<file path="config.mk">
export PLATFORM = ihp-sg13g2
export DESIGN_NAME = gamma_lut_ctrl
export DESIGN_NICKNAME = d
export VERILOG_FILES = /design/src/rtl/gamma_lut_ctrl_pkg.sv /design/src/rtl/gamma_lut_init_cnt.sv /design/src/rtl/gamma_lut_ctrl.sv
export SDC_FILE = /design/constraint.sdc
export NUM_CORES = 1
export LEC_CHECK = 0
export ABC_CLOCK_PERIOD_IN_PS = 2500
export BUFFER_PORTS_ARGS = -buffer_cell sg13g2_buf_1
export CAP_MARGIN = 20
export CORE_UTILIZATION = 53
export DETAILED_ROUTE_END_ITERATION = 10
export MAX_ROUTING_LAYER = Metal4
export PLACE_DENSITY = 0.77
export SYNTH_ARGS = -nofsm -noshare
export SYNTH_HDL_FRONTEND = slang
export SYNTH_SLANG_ARGS = --single-unit
</file>
<file path="constraint.sdc">
create_clock -name SYS_CLK_I -period 2.5 [get_ports SYS_CLK_I]
set_input_delay 0.25 -clock SYS_CLK_I [delete_from_list [all_inputs] [get_ports SYS_CLK_I]]
set_output_delay 0.25 -clock SYS_CLK_I [all_outputs]
set_load 0.01 [all_outputs]
</file>
<file path="src/rtl/gamma_lut_ctrl_pkg.sv">
// gamma_lut_ctrl_pkg: shared state encoding, channel codes and LUT depth for the gamma LUT controller
package gamma_lut_ctrl_pkg;
  typedef enum logic [1:0] {ST_INIT, ST_IDLE, ST_PENDING, ST_SWAP} state_t;
  typedef enum logic [1:0] {CH_R = 2'd0, CH_G = 2'd1, CH_B = 2'd2, CH_RSVD = 2'd3} lut_ch_t;
  localparam int unsigned DEFAULT_DATA_WIDTH = 8;
  localparam int unsigned LUT_DEPTH = 1 << DEFAULT_DATA_WIDTH;
  function automatic int unsigned lut_depth(input int unsigned w);
    return 1 << w;
  endfunction
endpackage

</file>
<file path="src/rtl/gamma_lut_init_cnt.sv">
// gamma_lut_init_cnt: bank/channel/address walker for identity-table loading, address fastest
module gamma_lut_init_cnt
  import gamma_lut_ctrl_pkg::*;
#(
  parameter int W = 8
) (
  input  logic         clk,
  input  logic         rst,
  input  logic         en,
  output logic         bank,
  output logic [1:0]   ch,
  output logic [W-1:0] addr,
  output logic         last
);
  logic         bank_q, bank_d;
  logic [1:0]   ch_q, ch_d;
  logic [W-1:0] addr_q, addr_d;
  logic         addr_end, ch_end;
  always_comb begin
    addr_end = addr_q == W'(lut_depth(W) - 1);
    ch_end   = ch_q == CH_B;
    addr_d   = en ? addr_q + 1'b1 : addr_q;
    ch_d     = (en && addr_end) ? (ch_end ? 2'd0 : ch_q + 2'd1) : ch_q;
    bank_d   = (en && addr_end && ch_end) ? ~bank_q : bank_q;
  end
  always_ff @(posedge clk) begin
    if (rst) begin
      bank_q <= 1'b0;
      ch_q   <= 2'd0;
      addr_q <= '0;
    end else begin
      bank_q <= bank_d;
      ch_q   <= ch_d;
      addr_q <= addr_d;
    end
  end
  assign bank = bank_q;
  assign ch   = ch_q;
  assign addr = addr_q;
  assign last = bank_q && ch_end && addr_end;
endmodule

</file>
<file path="src/rtl/gamma_lut_ctrl.sv">
// gamma_lut_ctrl: double-buffered gamma LUT loader with identity init and frame-synchronous bank swap
module gamma_lut_ctrl
  import gamma_lut_ctrl_pkg::*;
#(
  parameter int G_DATA_WIDTH = 8
) (
  input  logic                    SYS_CLK_I,
  input  logic                    RESET_I,
  input  logic                    FRAME_START_I,
  input  logic                    HOST_WR_I,
  input  logic [1:0]              HOST_CH_I,
  input  logic [G_DATA_WIDTH-1:0] HOST_ADDR_I,
  input  logic [G_DATA_WIDTH-1:0] HOST_DATA_I,
  input  logic                    HOST_COMMIT_I,
  output logic                    HOST_READY_O,
  output logic                    LUT_WE_O,
  output logic                    LUT_BANK_O,
  output logic [1:0]              LUT_CH_O,
  output logic [G_DATA_WIDTH-1:0] LUT_ADDR_O,
  output logic [G_DATA_WIDTH-1:0] LUT_DATA_O,
  output logic                    ACTIVE_BANK_O,
  output logic                    COMMIT_PENDING_O,
  output logic                    SWAP_O,
  output logic                    INIT_DONE_O
);
  localparam int W = G_DATA_WIDTH;
  state_t       state_q, state_d;
  logic         active_q, active_d, swap_q, swap_d, pend_q, pend_d;
  logic         ready_q, ready_d, done_q, done_d, we_q, we_d, wbank_q, wbank_d;
  logic [1:0]   ch_q, ch_d;
  logic [W-1:0] addr_q, addr_d, data_q, data_d;
  logic         cnt_bank, cnt_last;
  logic [1:0]   cnt_ch;
  logic [W-1:0] cnt_addr;
  gamma_lut_init_cnt #(.W(W)) u_cnt (
    .clk (SYS_CLK_I),
    .rst (RESET_I),
    .en  (state_q == ST_INIT),
    .bank(cnt_bank),
    .ch  (cnt_ch),
    .addr(cnt_addr),
    .last(cnt_last)
  );
  always_comb begin
    state_d  = state_q;
    active_d = active_q;
    swap_d   = 1'b0;
    pend_d   = 1'b0;
    ready_d  = 1'b0;
    done_d   = done_q;
    we_d     = 1'b0;
    wbank_d  = wbank_q;
    ch_d     = ch_q;
    addr_d   = addr_q;
    data_d   = data_q;
    case (state_q)
      ST_INIT: begin
        we_d    = 1'b1;
        wbank_d = cnt_bank;
        ch_d    = cnt_ch;
        addr_d  = cnt_addr;
        data_d  = cnt_addr;
        if (cnt_last) begin
          state_d = ST_IDLE;
          done_d  = 1'b1;
          ready_d = 1'b1;
        end
      end
      ST_IDLE: begin
        ready_d = !HOST_COMMIT_I;
        if (HOST_WR_I && HOST_CH_I != CH_RSVD) begin
          we_d    = 1'b1;
          wbank_d = ~active_q;
          ch_d    = HOST_CH_I;
          addr_d  = HOST_ADDR_I;
          data_d  = HOST_DATA_I;
        end
        if (HOST_COMMIT_I) begin
          state_d = ST_PENDING;
          pend_d  = 1'b1;
        end
      end
      ST_PENDING: begin
        pend_d = !FRAME_START_I;
        if (FRAME_START_I) begin
          state_d  = ST_SWAP;
          active_d = ~active_q;
          swap_d   = 1'b1;
        end
      end
      default: begin
        state_d = ST_IDLE;
        ready_d = 1'b1;
      end
    endcase
  end
  always_ff @(posedge SYS_CLK_I) begin
    if (RESET_I) begin
      state_q  <= ST_INIT;
      active_q <= 1'b0;
      swap_q   <= 1'b0;
      pend_q   <= 1'b0;
      ready_q  <= 1'b0;
      done_q   <= 1'b0;
      we_q     <= 1'b0;
      wbank_q  <= 1'b0;
      ch_q     <= 2'd0;
      addr_q   <= '0;
      data_q   <= '0;
    end else begin
      state_q  <= state_d;
      active_q <= active_d;
      swap_q   <= swap_d;
      pend_q   <= pend_d;
      ready_q  <= ready_d;
      done_q   <= done_d;
      we_q     <= we_d;
      wbank_q  <= wbank_d;
      ch_q     <= ch_d;
      addr_q   <= addr_d;
      data_q   <= data_d;
    end
  end
  assign HOST_READY_O     = ready_q;
  assign LUT_WE_O         = we_q;
  assign LUT_BANK_O       = wbank_q;
  assign LUT_CH_O         = ch_q;
  assign LUT_ADDR_O       = addr_q;
  assign LUT_DATA_O       = data_q;
  assign ACTIVE_BANK_O    = active_q;
  assign COMMIT_PENDING_O = pend_q;
  assign SWAP_O           = swap_q;
  assign INIT_DONE_O      = done_q;
endmodule

</file>
# After elaboration in Yosys (flattened, before gate mapping)

Cells that the tools add are included.

Input port bits: 23
Bits in registers: 38
Output and inout port bits: 25
Logic and storage cells: 62

Bitwise logic cells: 3
Add/sub/neg operators: 2
Mux-type cells: 20
Equality and inequality tests: 9
Reduce and logical (&&, ||, !) cells: 14

Operators by type and width:

| operator              | count |
|---|---|
| $pmux W8 S2           | 2 |
| $mux W8               | 2 |
| $mux W2               | 5 |
| $ne A2 B2 Y1 const B  | 5 |
| $add A8 B1 Y8 const B | 1 |
| $eq A8 B8 Y1 const B  | 1 |
| $pmux W1 S2           | 3 |
| $pmux W2 S3           | 1 |
| $reduce_and A2 Y1     | 3 |
| $logic_and A1 B1 Y1   | 5 |
| $mux W1               | 5 |
| $eq A2 B2 Y1 const B  | 2 |
| $pmux W2 S2           | 1 |
| $not A1 Y1            | 3 |
| $pmux W1 S3           | 1 |
| $reduce_and A3 Y1     | 1 |
| $add A2 B1 Y2 const B | 1 |
| $eq A2 B1 Y1 const B  | 1 |
| $logic_not A1 Y1      | 2 |
| $logic_not A2 Y1      | 1 |
| $reduce_bool A2 Y1    | 1 |
| $reduce_or A2 Y1      | 1 |

# Longest topological paths before layout

Word-level depth: 5
Mapped depth: 7
Gate-level depth less buffers: 4

# Modules after synthesis

A second synthesis with hierarchy kept.

Cell total of the unflattened synthesis: 232
Area total of the unflattened synthesis: 3900.9 µm²

By module, submodules not included:

| module             | area each (µm²) | instances | cells each |
|---|---|---|---|
| gamma_lut_ctrl     | 2870.3          | 1         | 174 |
| gamma_lut_init_cnt | 1030.6          | 1         | 58 |

# Worst setup path before layout

No wires, ideal clock.

Kind: reg2reg
Start point: register state_q[1]
End point: register u_cnt.ch_q[0], in the netlist u_cnt.ch[0]
Path buffers: 1
Cell stages (with the launch flop): 6
Setup slack: 1.540 ns
Arrival time: 0.838 ns
Library setup time: 0.122 ns
Period minus slack after synthesis: 0.960 ns
Cell sequence: dfrbpq_1 -> or2_1 -> buf_4 -> nor4_2 -> mux2_1 -> nor2b_1

Cells in the longest elaborated chain, start to end: 2

Ends and longest elaborated chain:

| item                     | RTL line                 | text |
|---|---|---|
| start: declaration       | gamma_lut_ctrl.sv:27     | `state_t state_q, state_d;` |
| start signal: assignment | gamma_lut_ctrl.sv:111    | `state_q <= state_d;` |
| $logic_not A2 Y1         | gamma_lut_ctrl.sv:38     | `.en (state_q == ST_INIT),` |
| $logic_and A1 B1 Y1      | gamma_lut_init_cnt.sv:23 | `ch_d = (en && addr_end) ? (ch_end ? 2'd0 : ch_q + 2'd1) : ch_q;` |
| end signal: assignment   | gamma_lut_init_cnt.sv:33 | `ch_q <= ch_d;` |
| end: declaration         | gamma_lut_init_cnt.sv:16 | `logic [1:0] ch_q, ch_d;` |

No other way between the ends.
A chain may end at the register's enable or synchronous reset.

# Final worst setup path

Start point: register state_q[0]
End point: register addr_q[2], in the netlist LUT_ADDR_O[2]

Cells in the longest elaborated chain, start to end: 3
Elaborated cells on any way between the ends: 6
Classes of those cells: eq/ne (2); mux (1); reduce/logical (3)

Ends and longest elaborated chain:

| item                                                                | RTL line              | text |
|---|---|---|
| $eq A2 B1 Y1 or $logic_not A2 Y1 (tied branches)                    | gamma_lut_ctrl.sv:56  | `case (state_q)` |
| $ne A2 B2 Y1 (no source line) or $reduce_bool A2 Y1 (tied branches) | n/a                   |  |
| $reduce_and A2 Y1 (no source line)                                  | n/a                   |  |
| end signal: assignment                                              | gamma_lut_ctrl.sv:120 | `addr_q <= addr_d;` |
| end: declaration                                                    | gamma_lut_ctrl.sv:31  | `logic [W-1:0] addr_q, addr_d, data_q, data_d;` |

Parallel ways exist; a longest one is shown, timed or not.

==> impl_metrics.ini <==
[run_status]
status = finished, final reports clean

[logic_synthesis]
yosys_register_bits = 38
syn-instance-count = 198
synth.avg_cell_area_sq_um = 17.5
yosysWarnings = 1
synth_area_sq_um = 3470
ys_types = 24
synth_ff_type = dfrbpq_1
yosysSeqAreaShare = 0.536

[timing]
post-route-period-util = 0.511
fin_setup_tns_ns = 0
worst_slew_pin_slew_ns = 0.302
rsz0062_at_grt = false
hold_viol = 0
fin_crit_ns = 1.28
finClkSkew_ns = 0.00559
setup_ws_ns = 1.22
drv_slew = 0
timing.fmax_mhz = 782
setup_viol = 0
timing.slew.headroom = 0.880
drv_fanout = 0

[global_route]
gr-total-overflow = 0
antenna_found_initial = 0
grtUsageTotal = 0.0919
first_global_vias = 1571
grt_max_degree = 9
grt_pass1_wl_microns = 9810

[drt]
dr.pass1.iters = 4
vias_per_cell = 5.11
vias = 1502
post_drt_wl_per_cell_microns = 20.8
drt_iter0_drc = 65
drt-total-wl_microns = 6110
drc = 0
ant_nets = 0

[placed_design]
place_ws_ns = 1.22
gp_congestion = 0.627
dp_hpwl_microns = 4860
io_buffers = 47

[cts]
clock_latency_ns = 0.23
cts_setup_buffers = 0
numClockSinks = 38
holdBufCountCts = 0
clock_path_buffers = 2
cts-root-buf = buf_4
cts.repair.resized = 0
cts_made_buffers = 9
htreeDepth = 3
tritoncts = built
clkTransAtPathRegs_ns = 0.04

[worst_setup_path]
cp.required_ns = 2.61
cp-start-kind = flip-flop
slowest_stage = nand3_1
cp_cell_sequence = buf_1 > nand2b_1 > nand3_1 > buf_1 > buf_1 > nor2_1 > nor3_1
crit_buf_inv = 3
worstSetupPathType = reg -> reg
slowest_delay_ns = 0.28
cp.arrival_ns = 1.38
cp_max_fo = 8
endpoint_kind = flip-flop
crit_top_cell = buf_1
path_delay_family = simple AND/OR/NAND/NOR gates

[finish]
drive_above_1_share = 0.0374
final-seq-area_sq_um = 1860
multi_input_area_sq_um = 1460
syn2layout_area_growth_pct = 20.9
fillers = 349
nets = 317
insertedDiodeCount = 0

[floorplan]
io_pins = 48
taps = 0
die_w_microns = 116
die_h_microns = 116
coreArea_sq_um = 6400
dieArea_sq_um = 13400
start_util = 0.543
fp-row-count = 21

[power]
ir_drop_v = 0.00238
total_power_mw = 1.15
leakagePower_nw = 149
powerDensity_nw_per_um2 = 273

[hold_path]
worstHoldPathType = in -> reg

[flow_run]
cap_violations = 0
[logic make-up (layout without fill, tap and decap cells)]
logic type                count (synthesis)  in the layout  share of synthesized area
buffers and inverters                    16             75                     0.0407
other                                     1             38                    0.00209
DFF                                      38             38                      0.536
and+or+nand+nor                         105            105                      0.255
AOI/OAI and AO/OA                         9              9                     0.0240
muxes                                    20             20                      0.104
xor gates and xnor gates                  9              9                     0.0376
[cells in the mapped netlist, drive strengths merged, types with 3 or more instances]
master | number | area share
a21oi | 5 | 0.013
nor3 | 19 | 0.050
xnor2 | 6 | 0.025
nand2b | 3 | 0.0078
nor2b | 5 | 0.013
or2 | 3 | 0.0078
dfrbpq | 38 | 0.54
buf | 12 | 0.034
xor2 | 3 | 0.013
nand2 | 8 | 0.017
nand3 | 6 | 0.016
nor2 | 52 | 0.11
o21ai | 3 | 0.0078
inv | 4 | 0.0063
nor4 | 4 | 0.019
mux2 | 20 | 0.10
[report_power, final]
part           switching [mW]  internal [mW]  total (mW)
clock                   0.135          0.134       0.269
sequential            0.00581          0.832       0.838
combinational          0.0251         0.0167      0.0418
total                   0.165          0.983        1.15
[per-layer routing]
| layer | GRT usage | part of all wire | routed length [microns] | vias to the layer above |
|---|---|---|---|---|
| Metal5 | - | 0 | 0 | - |
| Metal2 | 0.175 | 0.55 | 3380 | 645 |
| Metal1 | - | - | - | 844 |
| Metal3 | 0.0987 | 0.44 | 2680 | 13 |
| Metal4 | 0 | 0.0075 | 46 | 0 |
[area by class of cell]
type,count,share of cell area
sequential,38,0.443
tie,38,0.0657
timing repair buffer,60,0.104
multi-input combinational,143,0.349
inverter,4,0.00518
clock buffer,9,0.0311
clock inverter,2,0.00259
[state kept, by name, indices dropped and copies added (netlist names)]
register and flops:
LUT_ADDR_O 8, LUT_DATA_O 8, u_cnt.addr 8, LUT_CH_O 2
state_q 2, u_cnt.ch 2, ACTIVE_BANK_O 1, COMMIT_PENDING_O 1
HOST_READY_O 1, INIT_DONE_O 1, LUT_BANK_O 1, LUT_WE_O 1
SWAP_O 1, u_cnt.bank 1
[metrics by stage]
step / cell area, sq um / instances / hold WS [ns] / util
floorplan: 3740 / 235 / 0.295 / -
global placement: 4060 / 283 / 0.281 / 0.634
detailed placement: 4060 / 283 / 0.286 / 0.634
CTS: 4200 / 294 / 0.213 / 0.656
global route: 4200 / 294 / 0.218 / 0.656
finish: 4200 / 294 / 0.225 / 0.656
[path summary, 6_finish.rpt]
path	slack, ns	depth (start not counted)	end	startpoint
setup / recovery	1.22	7	LUT_ADDR_O[2]	state_q[0]
hold / removal	0.22	2	INIT_DONE_O	RESET_I
setup reg to reg	1.22	7	LUT_ADDR_O[2]	state_q[0]
hold reg to reg	0.30	2	INIT_DONE_O	INIT_DONE_O
[cells in the final DEF, fill, tap and decap left out, drive strengths merged]
cell	netlist	layout
nor2b	5	5
xor2	3	3
nand2	8	8
nand3	6	6
dfrbpq	38	38
inv	4	6
tiehi	1	38
nand4	2	2
nor2	52	52
buf	12	69
and3	1	1
nor4	4	4
nand3b	2	2
a21oi	5	5
o21ai	3	3
mux2	20	20
nand2b	3	3
nor3	19	19
xnor2	6	6
a22oi	1	1
or2	3	3
Note: power is estimated with default switching activity, not from simulation.
